File: src/rtl/packed_lane_pkg.sv
// Shared types and sizing helpers for the packed lane packer.
// Build option: PACKED_LANE_SAT_EN selects saturating lane-0 combine.
package packed_lane_pkg;

  localparam int MAX_LANES = 16;
  localparam int DEFAULT_LANE_W = 8;

  // Packages cannot take parameters, so this is the default-width lane.
  // Modules with a different LANE_W declare their own lane_t of that width.
  typedef logic [DEFAULT_LANE_W-1:0] lane_t;

  typedef enum logic {
    FILL = 1'b0,
    HOLD = 1'b1
  } state_e;

  function automatic int count_w(input int lanes);
    return $clog2(lanes + 1);
  endfunction

endpackage

File: src/rtl/lane_combine.sv
// Lane-0 combine: sum of two lane values, wrapping by default or saturating
// when PACKED_LANE_SAT_EN is defined.
module lane_combine #(
  parameter int LANE_W = 8
) (
  input  logic [LANE_W-1:0] a,
  input  logic [LANE_W-1:0] b,
  output logic [LANE_W-1:0] y
);

`ifdef PACKED_LANE_SAT_EN
  logic [LANE_W:0] sum;

  assign sum = {1'b0, a} + {1'b0, b};
  assign y   = sum[LANE_W] ? {LANE_W{1'b1}} : sum[LANE_W-1:0];
`else
  // The carry out of the LANE_W-bit add is simply dropped.
  assign y = a + b;
`endif

endmodule

File: src/rtl/packed_lane_packer.sv
// Gathers LANE_W-bit elements into a LANES-wide packed word, lane 0 first,
// with an early close on in_last. Build option: PACKED_LANE_SAT_EN.
module packed_lane_packer
  import packed_lane_pkg::*;
#(
  parameter int LANE_W = 8,
  parameter int LANES  = 2
) (
  input  logic                        clk,
  input  logic                        rst,
  input  logic                        in_valid,
  output logic                        in_ready,
  input  logic [LANE_W-1:0]           in_data,
  input  logic                        in_last,
  output logic                        out_valid,
  input  logic                        out_ready,
  output logic [LANES*LANE_W-1:0]     out_data,
  output logic [LANE_W-1:0]           out_top,
  output logic [count_w(LANES)-1:0]   out_count
);

  localparam int IDX_W = count_w(LANES);
  localparam logic [IDX_W-1:0] LAST_IDX = IDX_W'(LANES - 1);

  typedef logic [LANE_W-1:0] word_lane_t;

  if (LANES < 1 || LANES > MAX_LANES) begin : g_bad_lanes
    $error("packed_lane_packer: LANES must be in 1..16");
  end

  state_e                   state_q, state_d;
  logic [IDX_W-1:0]         idx_q, idx_d;
  word_lane_t               lane_q [LANES];
  logic [LANES*LANE_W-1:0]  data_q;
  word_lane_t               top_q;
  logic [IDX_W-1:0]         count_q;

  logic                     accept;
  logic                     emit;
  logic                     closing;
  logic                     load_en;
  word_lane_t               comb_a;
  word_lane_t               comb_y;
  logic [LANES*LANE_W-1:0]  load_word;

  assign out_valid = (state_q == HOLD);
  assign in_ready  = !rst && (!out_valid || out_ready);
  assign accept    = in_valid && in_ready;
  assign emit      = out_valid && out_ready;
  assign closing   = accept && (in_last || (idx_q == LAST_IDX));

  // The closing element never sits in the buffer first, so it is taken
  // straight from in_data both as the top lane and as the combine partner.
  assign comb_a = (idx_q == '0) ? in_data : lane_q[0];

  lane_combine #(
    .LANE_W (LANE_W)
  ) u_combine (
    .a (comb_a),
    .b (in_data),
    .y (comb_y)
  );

  for (genvar gi = 0; gi < LANES; gi++) begin : g_load
    localparam logic [IDX_W-1:0] GI_IDX = IDX_W'(gi);
    if (gi == 0) begin : g_lane0
      assign load_word[0 +: LANE_W] = comb_y;
    end else begin : g_upper
      assign load_word[gi*LANE_W +: LANE_W] =
        (idx_q == GI_IDX) ? in_data :
        (GI_IDX < idx_q)  ? lane_q[gi] : '0;
    end
  end

  always_comb begin
    state_d = state_q;
    load_en = 1'b0;
    idx_d   = idx_q;
    if (accept) begin
      idx_d = closing ? '0 : idx_q + 1'b1;
    end
    case (state_q)
      FILL: begin
        if (closing) begin
          state_d = HOLD;
          load_en = 1'b1;
        end
      end
      HOLD: begin
        if (closing) begin
          load_en = 1'b1;
        end else if (emit) begin
          state_d = FILL;
        end
      end
      default: state_d = FILL;
    endcase
  end

  always_ff @(posedge clk or posedge rst) begin
    if (rst) begin
      state_q <= FILL;
      idx_q   <= '0;
      data_q  <= '0;
      top_q   <= '0;
      count_q <= '0;
    end else begin
      state_q <= state_d;
      idx_q   <= idx_d;
      if (load_en) begin
        data_q  <= load_word;
        top_q   <= in_data;
        count_q <= idx_q + 1'b1;
      end
    end
  end

  always_ff @(posedge clk or posedge rst) begin
    if (rst) begin
      for (int i = 0; i < LANES; i++) begin
        lane_q[i] <= '0;
      end
    end else begin
      for (int i = 0; i < LANES; i++) begin
        if (accept && (idx_q == IDX_W'(i))) begin
          lane_q[i] <= in_data;
        end
      end
    end
  end

  assign out_data  = data_q;
  assign out_top   = top_q;
  assign out_count = count_q;

endmodule
File: config.mk
export PLATFORM = ihp-sg13g2
export DESIGN_NAME = packed_lane_packer
export DESIGN_NICKNAME = d
export VERILOG_FILES = /design/src/rtl/packed_lane_pkg.sv /design/src/rtl/lane_combine.sv /design/src/rtl/packed_lane_packer.sv
export SDC_FILE = /design/constraint.sdc
export NUM_CORES = 1
export LEC_CHECK = 0
export BUFFER_PORTS_ARGS = -buffer_cell sg13g2_buf_4
export CAP_MARGIN = 20
export CORE_ASPECT_RATIO = 0.5
export CORE_MARGIN = 17
export CORE_UTILIZATION = 30
export DETAILED_ROUTE_END_ITERATION = 6
export GPL_ROUTABILITY_DRIVEN = 0
export MAX_ROUTING_LAYER = Metal4
export PLACE_DENSITY_LB_ADDON = 0.3
export SYNTH_ARGS = -nofsm -noshare
export SYNTH_HDL_FRONTEND = slang
export SYNTH_HIERARCHICAL = 1
export SYNTH_SLANG_ARGS = --single-unit
File: constraint.sdc
create_clock -name clk -period 1.6 [get_ports clk]
set_input_delay 0.16 -clock clk [delete_from_list [all_inputs] [get_ports clk]]
set_output_delay 0.16 -clock clk [all_outputs]
set_load 0.01 [all_outputs]
==> summary.txt, run 1 <==
Timing
  • Final Skew: 0.00194 ns
  • Final TNS setup: 0 ns
  • Worst relative slew slack: about four fifths
  • Final min period: 1.49 ns
  • Setup Viol. Count Final: 0
  • Final setup margin: 0.109 ns
  • Max-slew violation count: 0
  • Max Freq: 0.671 GHz
  • Final hold violations: 0
  • Slew @ Worst Pin: about 0.54 ns
  • Final Cycle Share: 93.2%
  • Unrepaired setup endpoints after global routing: no
  • Max-fanout violation count: 0

Drt
  • Routed Antenna Nets: 0
  • Drt first-iter violations: 44
  • Via count: 1593
  • Drt wl/cell: around 26 µm
  • Post-DR vias/cell: between 5 and 6
  • Post-Route WL: a little over 7 mm
  • Pre-antenna DRT Iters: 4
  • Drc violations: 0

Worst hold path
  • Worst hold path class: input port to flop

Run
  • Max cap viols: 0

Clock network
  • Num Clock Sinks: 45
  • TritonCTS clock tree: built
  • Num CTS Buffers: 9
  • Root Driver: buf_8
  • Worst skew pair latency: 0.17 ns
  • Maximum clock path buffer count: 2
  • Clk pin slew, worst setup/hold paths: 0.03 ns
  • H-tree Lvls: 3

Die
  • Core Rows: 21
  • Die X: 201 µm
  • Die area: roughly 24000 µm²
  • Initial Utilization: 31.7%
  • Core Footprint: around 13000 µm²
  • Tapcell count: 0
  • I/O pins: 41
  • Die Y: 118 µm

Layout
  • Most frequent cells in the layout: mux2_1, dfrbpq_1, buf_4
  • Post-Route Utilization: 38.2%
  • Final cell count without fillers: ~270
  • Antenna Diode Count: 0
  • Area growth, synth to finish: 20.2%
  • Share of cells above drive strength 1: 21.9%
  • Commonest non-fill, non-tap cell in the layout: mux2_1
  • Fin nets: roughly 280

Yosys
  • Sequential area share after synthesis: 52.5%
  • Complex-gate fraction of the synthesized area: 6.31%
  • Synth unique cells: 27
  • Post-synth top area cell: dfrbpq_1
  • Top cell type's share of synthesized area: 52.5%
  • Mean post-synth cell area: ~21 µm²
  • Cell count after synthesis: 197
  • Post-synthesis mux area share: 21.2%
  • Post-synthesis simple-gate area fraction: a little under a tenth
  • Main combinational cell family by area after synthesis: multiplexers
  • Synth area leaders: dfrbpq_1, mux2_1, xnor2_1
  • XOR/XNOR Fraction of Synth Area: 5.19%
  • Syn nets: 210
  • Synth warn: 4
  • Synthesized area: 4200 µm²
  • Seq cells post-synth: 45

Setup path
  • Crit Path Category: flop to flop
  • Endpoint class of the critical path: flop
  • Critical Path RT: 1.66 ns
  • CP Max Fanout: 4
  • Worst EP arrival: between 1.5 and 2 ns
  • Startpoint class of the critical path: flop

GRT
  • Total GRT Usage: 5.93%
  • Metal4 Usage GRT: 0.0376%
  • Vias in the first global route: about 1800
  • Metal2 Track Usage GR: 10.0%
  • Largest net degree at the start of global routing: 9
  • Gr busiest metal: Metal2
  • First-pass GRT wire length: 11.5 mm
  • Initial antenna violation count: 0
  • GR Util Metal3: 7.33%
  • Grt total ovfl: 0

Power and ir drop
  • Leak pwr: 546 nW
  • Maximum vdd drop: 3.87 mV
  • Power density cells: around 790 nW/µm²
  • Final Power: 3.97 mW

Placed design
  • Setup WS pre-CTS: between 0.05 and 0.06 ns
  • Port Buf Inserts: 40
  • Post-DP HPWL: 5.63 mm
  • Placed cells: 255

Status
  • Status: finished clean
-- cell families after synthesis --
family	count (synthesis)
multiplexers	49
AND/OR/NAND/NOR	46
buffers and inverters	17
flip-flops	45
AO/OA/AOI/OAI	25
XOR/XNOR	15
-- flip-flops by register name, indices dropped and copies added, names as in the netlist --
signal     flops
idx_q          2
out_data      16
lane_q        16
out_count      2
out_valid      1
out_top        8
-- synthesized netlist by cell type (all sizes together) --
| library cell | instances |
|---|---|
| a21o | 3 |
| a21oi | 4 |
| a221oi | 3 |
| a22oi | 3 |
| and3 | 3 |
| buf | 8 |
| dfrbpq | 45 |
| inv | 9 |
| mux2 | 49 |
| nand2 | 19 |
| nand2b | 5 |
| nand3 | 4 |
| nand3b | 2 |
| nor2 | 7 |
| nor2b | 3 |
| nor3 | 2 |
| o21ai | 12 |
| or2 | 1 |
| xnor2 | 10 |
| xor2 | 5 |
-- worst paths after layout --
path | depth (start not counted) | slack (ns) | from | end
worst max-delay path | 9 | 0.11 | idx_q[0] | out_data[6]
worst min-delay path | 2 | 0.20 | in_data[2] | out_top[2]
worst max register to register | 9 | 0.11 | idx_q[0] | out_data[6]
worst min register to register | 1 | 0.31 | out_count[1] | out_count[1]
max in group asynchronous | 4 | 0.80 | rst | out_top[6]
min in group asynchronous | 2 | 0.36 | rst | out_data[11]
-- critical path, cell delays in order, from the launching register on --
cell and delay [ns]:
dfrbpq_1 0.18, nor2_2 0.11, mux2_2 0.22, a21o_1 0.12, a21oi_2 0.10, a22oi_1 0.12
a221oi_1 0.20, buf_1 0.12, xnor2_1 0.09, mux2_1 0.10
-- what timing repair did --
| item | CTS | global route |
|---|---|---|
| hold buffers | 0 | 0 |
| endpoints found under the setup margin | 0 | 3 |
| setup buffers | 0 | 2 |
| gates resized for setup | 0 | 3 |
-- metrics by stage --
stage	hold WS [ns]	cell area [µm²]
after floorplan	0.289	4200
after global placement	0.304	4800
after detailed placement	0.307	4800
after CTS	0.187	5030
after global routing	0.190	5050
final	0.201	5050
-- report_power, final --
| group | total [mW] | internal [mW] | switching, mW |
|---|---|---|---|
| combinational | 1.03 | 0.638 | 0.395 |
| sequential | 2.23 | 2.09 | 0.142 |
| clock | 0.704 | 0.419 | 0.284 |
| total | 3.97 | 3.15 | 0.822 |
-- area by class of cell --
cell class | count | area [µm²]
Clock buffer | 9 | 212
Clock inverter | 3 | 16.3
Fill cell | 810 | 8180
Inverter | 9 | 49.0
Multi-Input combinational cell | 135 | 1770
Sequential cell | 45 | 2200
Timing Repair Buffer | 68 | 793
-- per-layer routing --
| layer | routed length [µm] | part of all wire, % | vias to the layer above |
|---|---|---|---|
| Metal5 | 0 | 0 | - |
| Metal3 | 3240 | 46 | 12 |
| Metal2 | 3820 | 54 | 716 |
| Metal4 | 49 | 0.69 | 0 |
| Metal1 | - | - | 865 |
(Power assumes the default switching activity.)
==> inputs of run 2 (changes only) <==
- clock period: 1.6 -> 1.72 ns (I/O delays scaled with it)
==> summary.txt, run 2 (same netlist as run 1, synthesis figures left out) <==
Timing
  • Max Freq: 0.630 GHz
  • Final Skew: 0.00319 ns
  • Setup Viol. Count Final: 0
  • Hold WS: 0.214 ns
  • Max-slew violation count: 0
  • Final Cycle Share: between 90% and 100%
  • Slew @ Worst Pin: ~0.52 ns
  • Final min period: 1.59 ns
  • Final hold violations: 0
  • Worst relative slew slack: 79.4%
  • Final TNS setup: 0 ns
  • Max-fanout violation count: 0

Power and ir drop
  • Logic pwr share: 25.8%
  • Sw frac: a little over a fifth
  • Sequential Power Share: 56.3%
  • Leak pwr: 545 nW
  • Clk network pwr share: 17.9%
  • Power density cells: 734 nW/µm²
  • P_sw: 769 µW
  • Maximum vdd drop: 4.33 mV
  • Internal: 2.92 mW

Layout
  • Final cell count without fillers: approximately 270
  • Commonest non-fill, non-tap cell in the layout: mux2_1
  • Footprint of the multi-input gates: 1770 µm²
  • Fillers: 829
  • Post-Route Utilization: a little under two fifths
  • Area growth, synth to finish: 19.8%
  • Share of cells above drive strength 1: 21.3%
  • Register area: 2200 µm²
  • Antenna Diode Count: 0
  • Most frequent cells in the layout: mux2_1, dfrbpq_1, buf_4
  • Fin nets: 279

Setup path
  • Critical Path Sink: out_data[6]
  • CP Max Fanout: 5
  • Crit Path Category: flop to flop
  • FF-to-FF path depth: 9
  • Startpoint class of the critical path: flop
  • Worst EP arrival: 1.64 ns
  • Critical Path Source: idx_q[1]
  • CP cell instances: nor2_2 > mux2_1 > a21o_1 > a21oi_2 > a22oi_1 > a221oi_1 > buf_1 > xnor2_1 > mux2_1
  • Endpoint class of the critical path: flop
  • FF-to-FF End: out_data[6]
  • Slowest cell on the critical path: mux2_1
  • Worst reg2reg setup slack: 0.13 ns
  • Critical Path RT: 1.78 ns
  • RR Startpoint: idx_q[1]
  • CP dominant cell by count: mux2_1
  • Crit-path max cell delay: 0.23 ns

Clock network
  • Num CTS Buffers: 9
  • Cts hold-fix bufs: 0
  • H-tree Lvls: 3
  • Clk pin slew, worst setup/hold paths: 0.03 ns
  • Maximum clock path buffer count: 2
  • Root Driver: buf_8
  • TritonCTS clock tree: built
  • Worst skew pair latency: approximately 0.17 ns
  • Num Clock Sinks: 45

Placed design
  • Post-DP HPWL: 5.48 mm
  • Port Buf Inserts: 40
  • Placed cells: ~250

Status
  • Status: finished clean

Drt
  • Routed Antenna Nets: 0
  • Drt wl/cell: 26.6 µm
  • Via count: 1631
  • Drc violations: 0
  • Post-DR vias/cell: 6.11
  • Pre-antenna DRT Iters: 4
  • Post-Route WL: 7.11 mm
  • Drt first-iter violations: 53

Die
  • Core Rows: 21
  • Initial Utilization: 31.7%
  • Die Y: approximately 120 µm
  • Die area: between 20000 and 25000 µm²
  • Core Footprint: 13200 µm²
  • Tapcell count: 0
  • Die X: about 200 µm
  • I/O pins: 41

Worst hold path
  • Hold wc startpoint: in_data[2]
  • Worst hold path class: input port to flop
  • Hold depth: 2

GRT
  • Vias in the first global route: 1816
  • Total GRT Usage: ~6.0%
  • Metal2 Track Usage GR: just over 10%
  • Metal4 Usage GRT: 0.0376%
  • Largest net degree at the start of global routing: 9
  • First-pass GRT wire length: 11.8 mm
  • GR Util Metal3: 7.32%
  • Initial antenna violation count: 0
  • Grt total ovfl: 0
  • Gr busiest metal: Metal2

Run
  • Max cap viols: 0
## run 2: cell type report
cell class,count,share of cell area [%]
Clock inverter,3,0.325
Clock buffer,9,4.22
Inverter,9,0.974
Timing Repair Buffer,66,15.4
Sequential cell,45,43.8
Multi-Input combinational cell,135,35.2
## run 2: worst min path at each step
| stage | slack [ns] | to |
|---|---|---|
| 2_1_floorplan | 0.30 | lane_q[10] |
| 6_report | 0.21 | out_top[2] |
| 3_3_place_gp | 0.30 | out_count[0] |
| 4_1_cts | 0.20 | out_top[2] |
| 5_1_grt | 0.20 | out_top[2] |
| 3_5_place_dp | 0.31 | out_count[0] |
## run 2: timing repair
item                                    CTS  global route
setup buffers                             0             3
gates resized for setup                   0             0
endpoints found under the setup margin    0             2
## run 2: routing by layer
layer   vias to the layer above  routed length, µm
Metal4                        0                107
Metal1                      861                  -
Metal2                      743               3750
Metal3                       27               3250
Metal5                        -                  0
## run 2: critical path, delay by kind of cell (launching register included)
| family | cells | cell delay, ns |
|---|---|---|
| AO/OA/AOI/OAI | 4 | 0.60 |
| XOR/XNOR | 1 | 0.09 |
| buffers and inverters | 1 | 0.12 |
| flip-flops | 1 | 0.18 |
| multiplexers | 2 | 0.33 |
| AND/OR/NAND/NOR | 1 | 0.13 |
## run 2: power groups by stage
stage          Sequential, mW  Combinational (mW)  Clock [mW]
2_1_floorplan            2.10               0.535           0
3_3_place_gp             2.09               0.948           0
3_5_place_dp             2.10               0.959           0
4_1_cts                  2.09               0.964       0.673
5_1_grt                  2.12                1.05       0.719
6_report                 2.08               0.954       0.659
## run 2: stage by stage
| step | total power, mW | setup slack (ns) | cell area (µm²) |
|---|---|---|---|
| 2_1_floorplan | 2.64 | 0.0378 | 4200 |
| 3_3_place_gp | 3.04 | 0.0922 | 4780 |
| 3_5_place_dp | 3.06 | 0.0510 | 4780 |
| 4_1_cts | 3.72 | 0.0452 | 5010 |
| 5_1_grt | 3.88 | -0.000937 | 5030 |
| 6_report | 3.69 | 0.134 | 5030 |
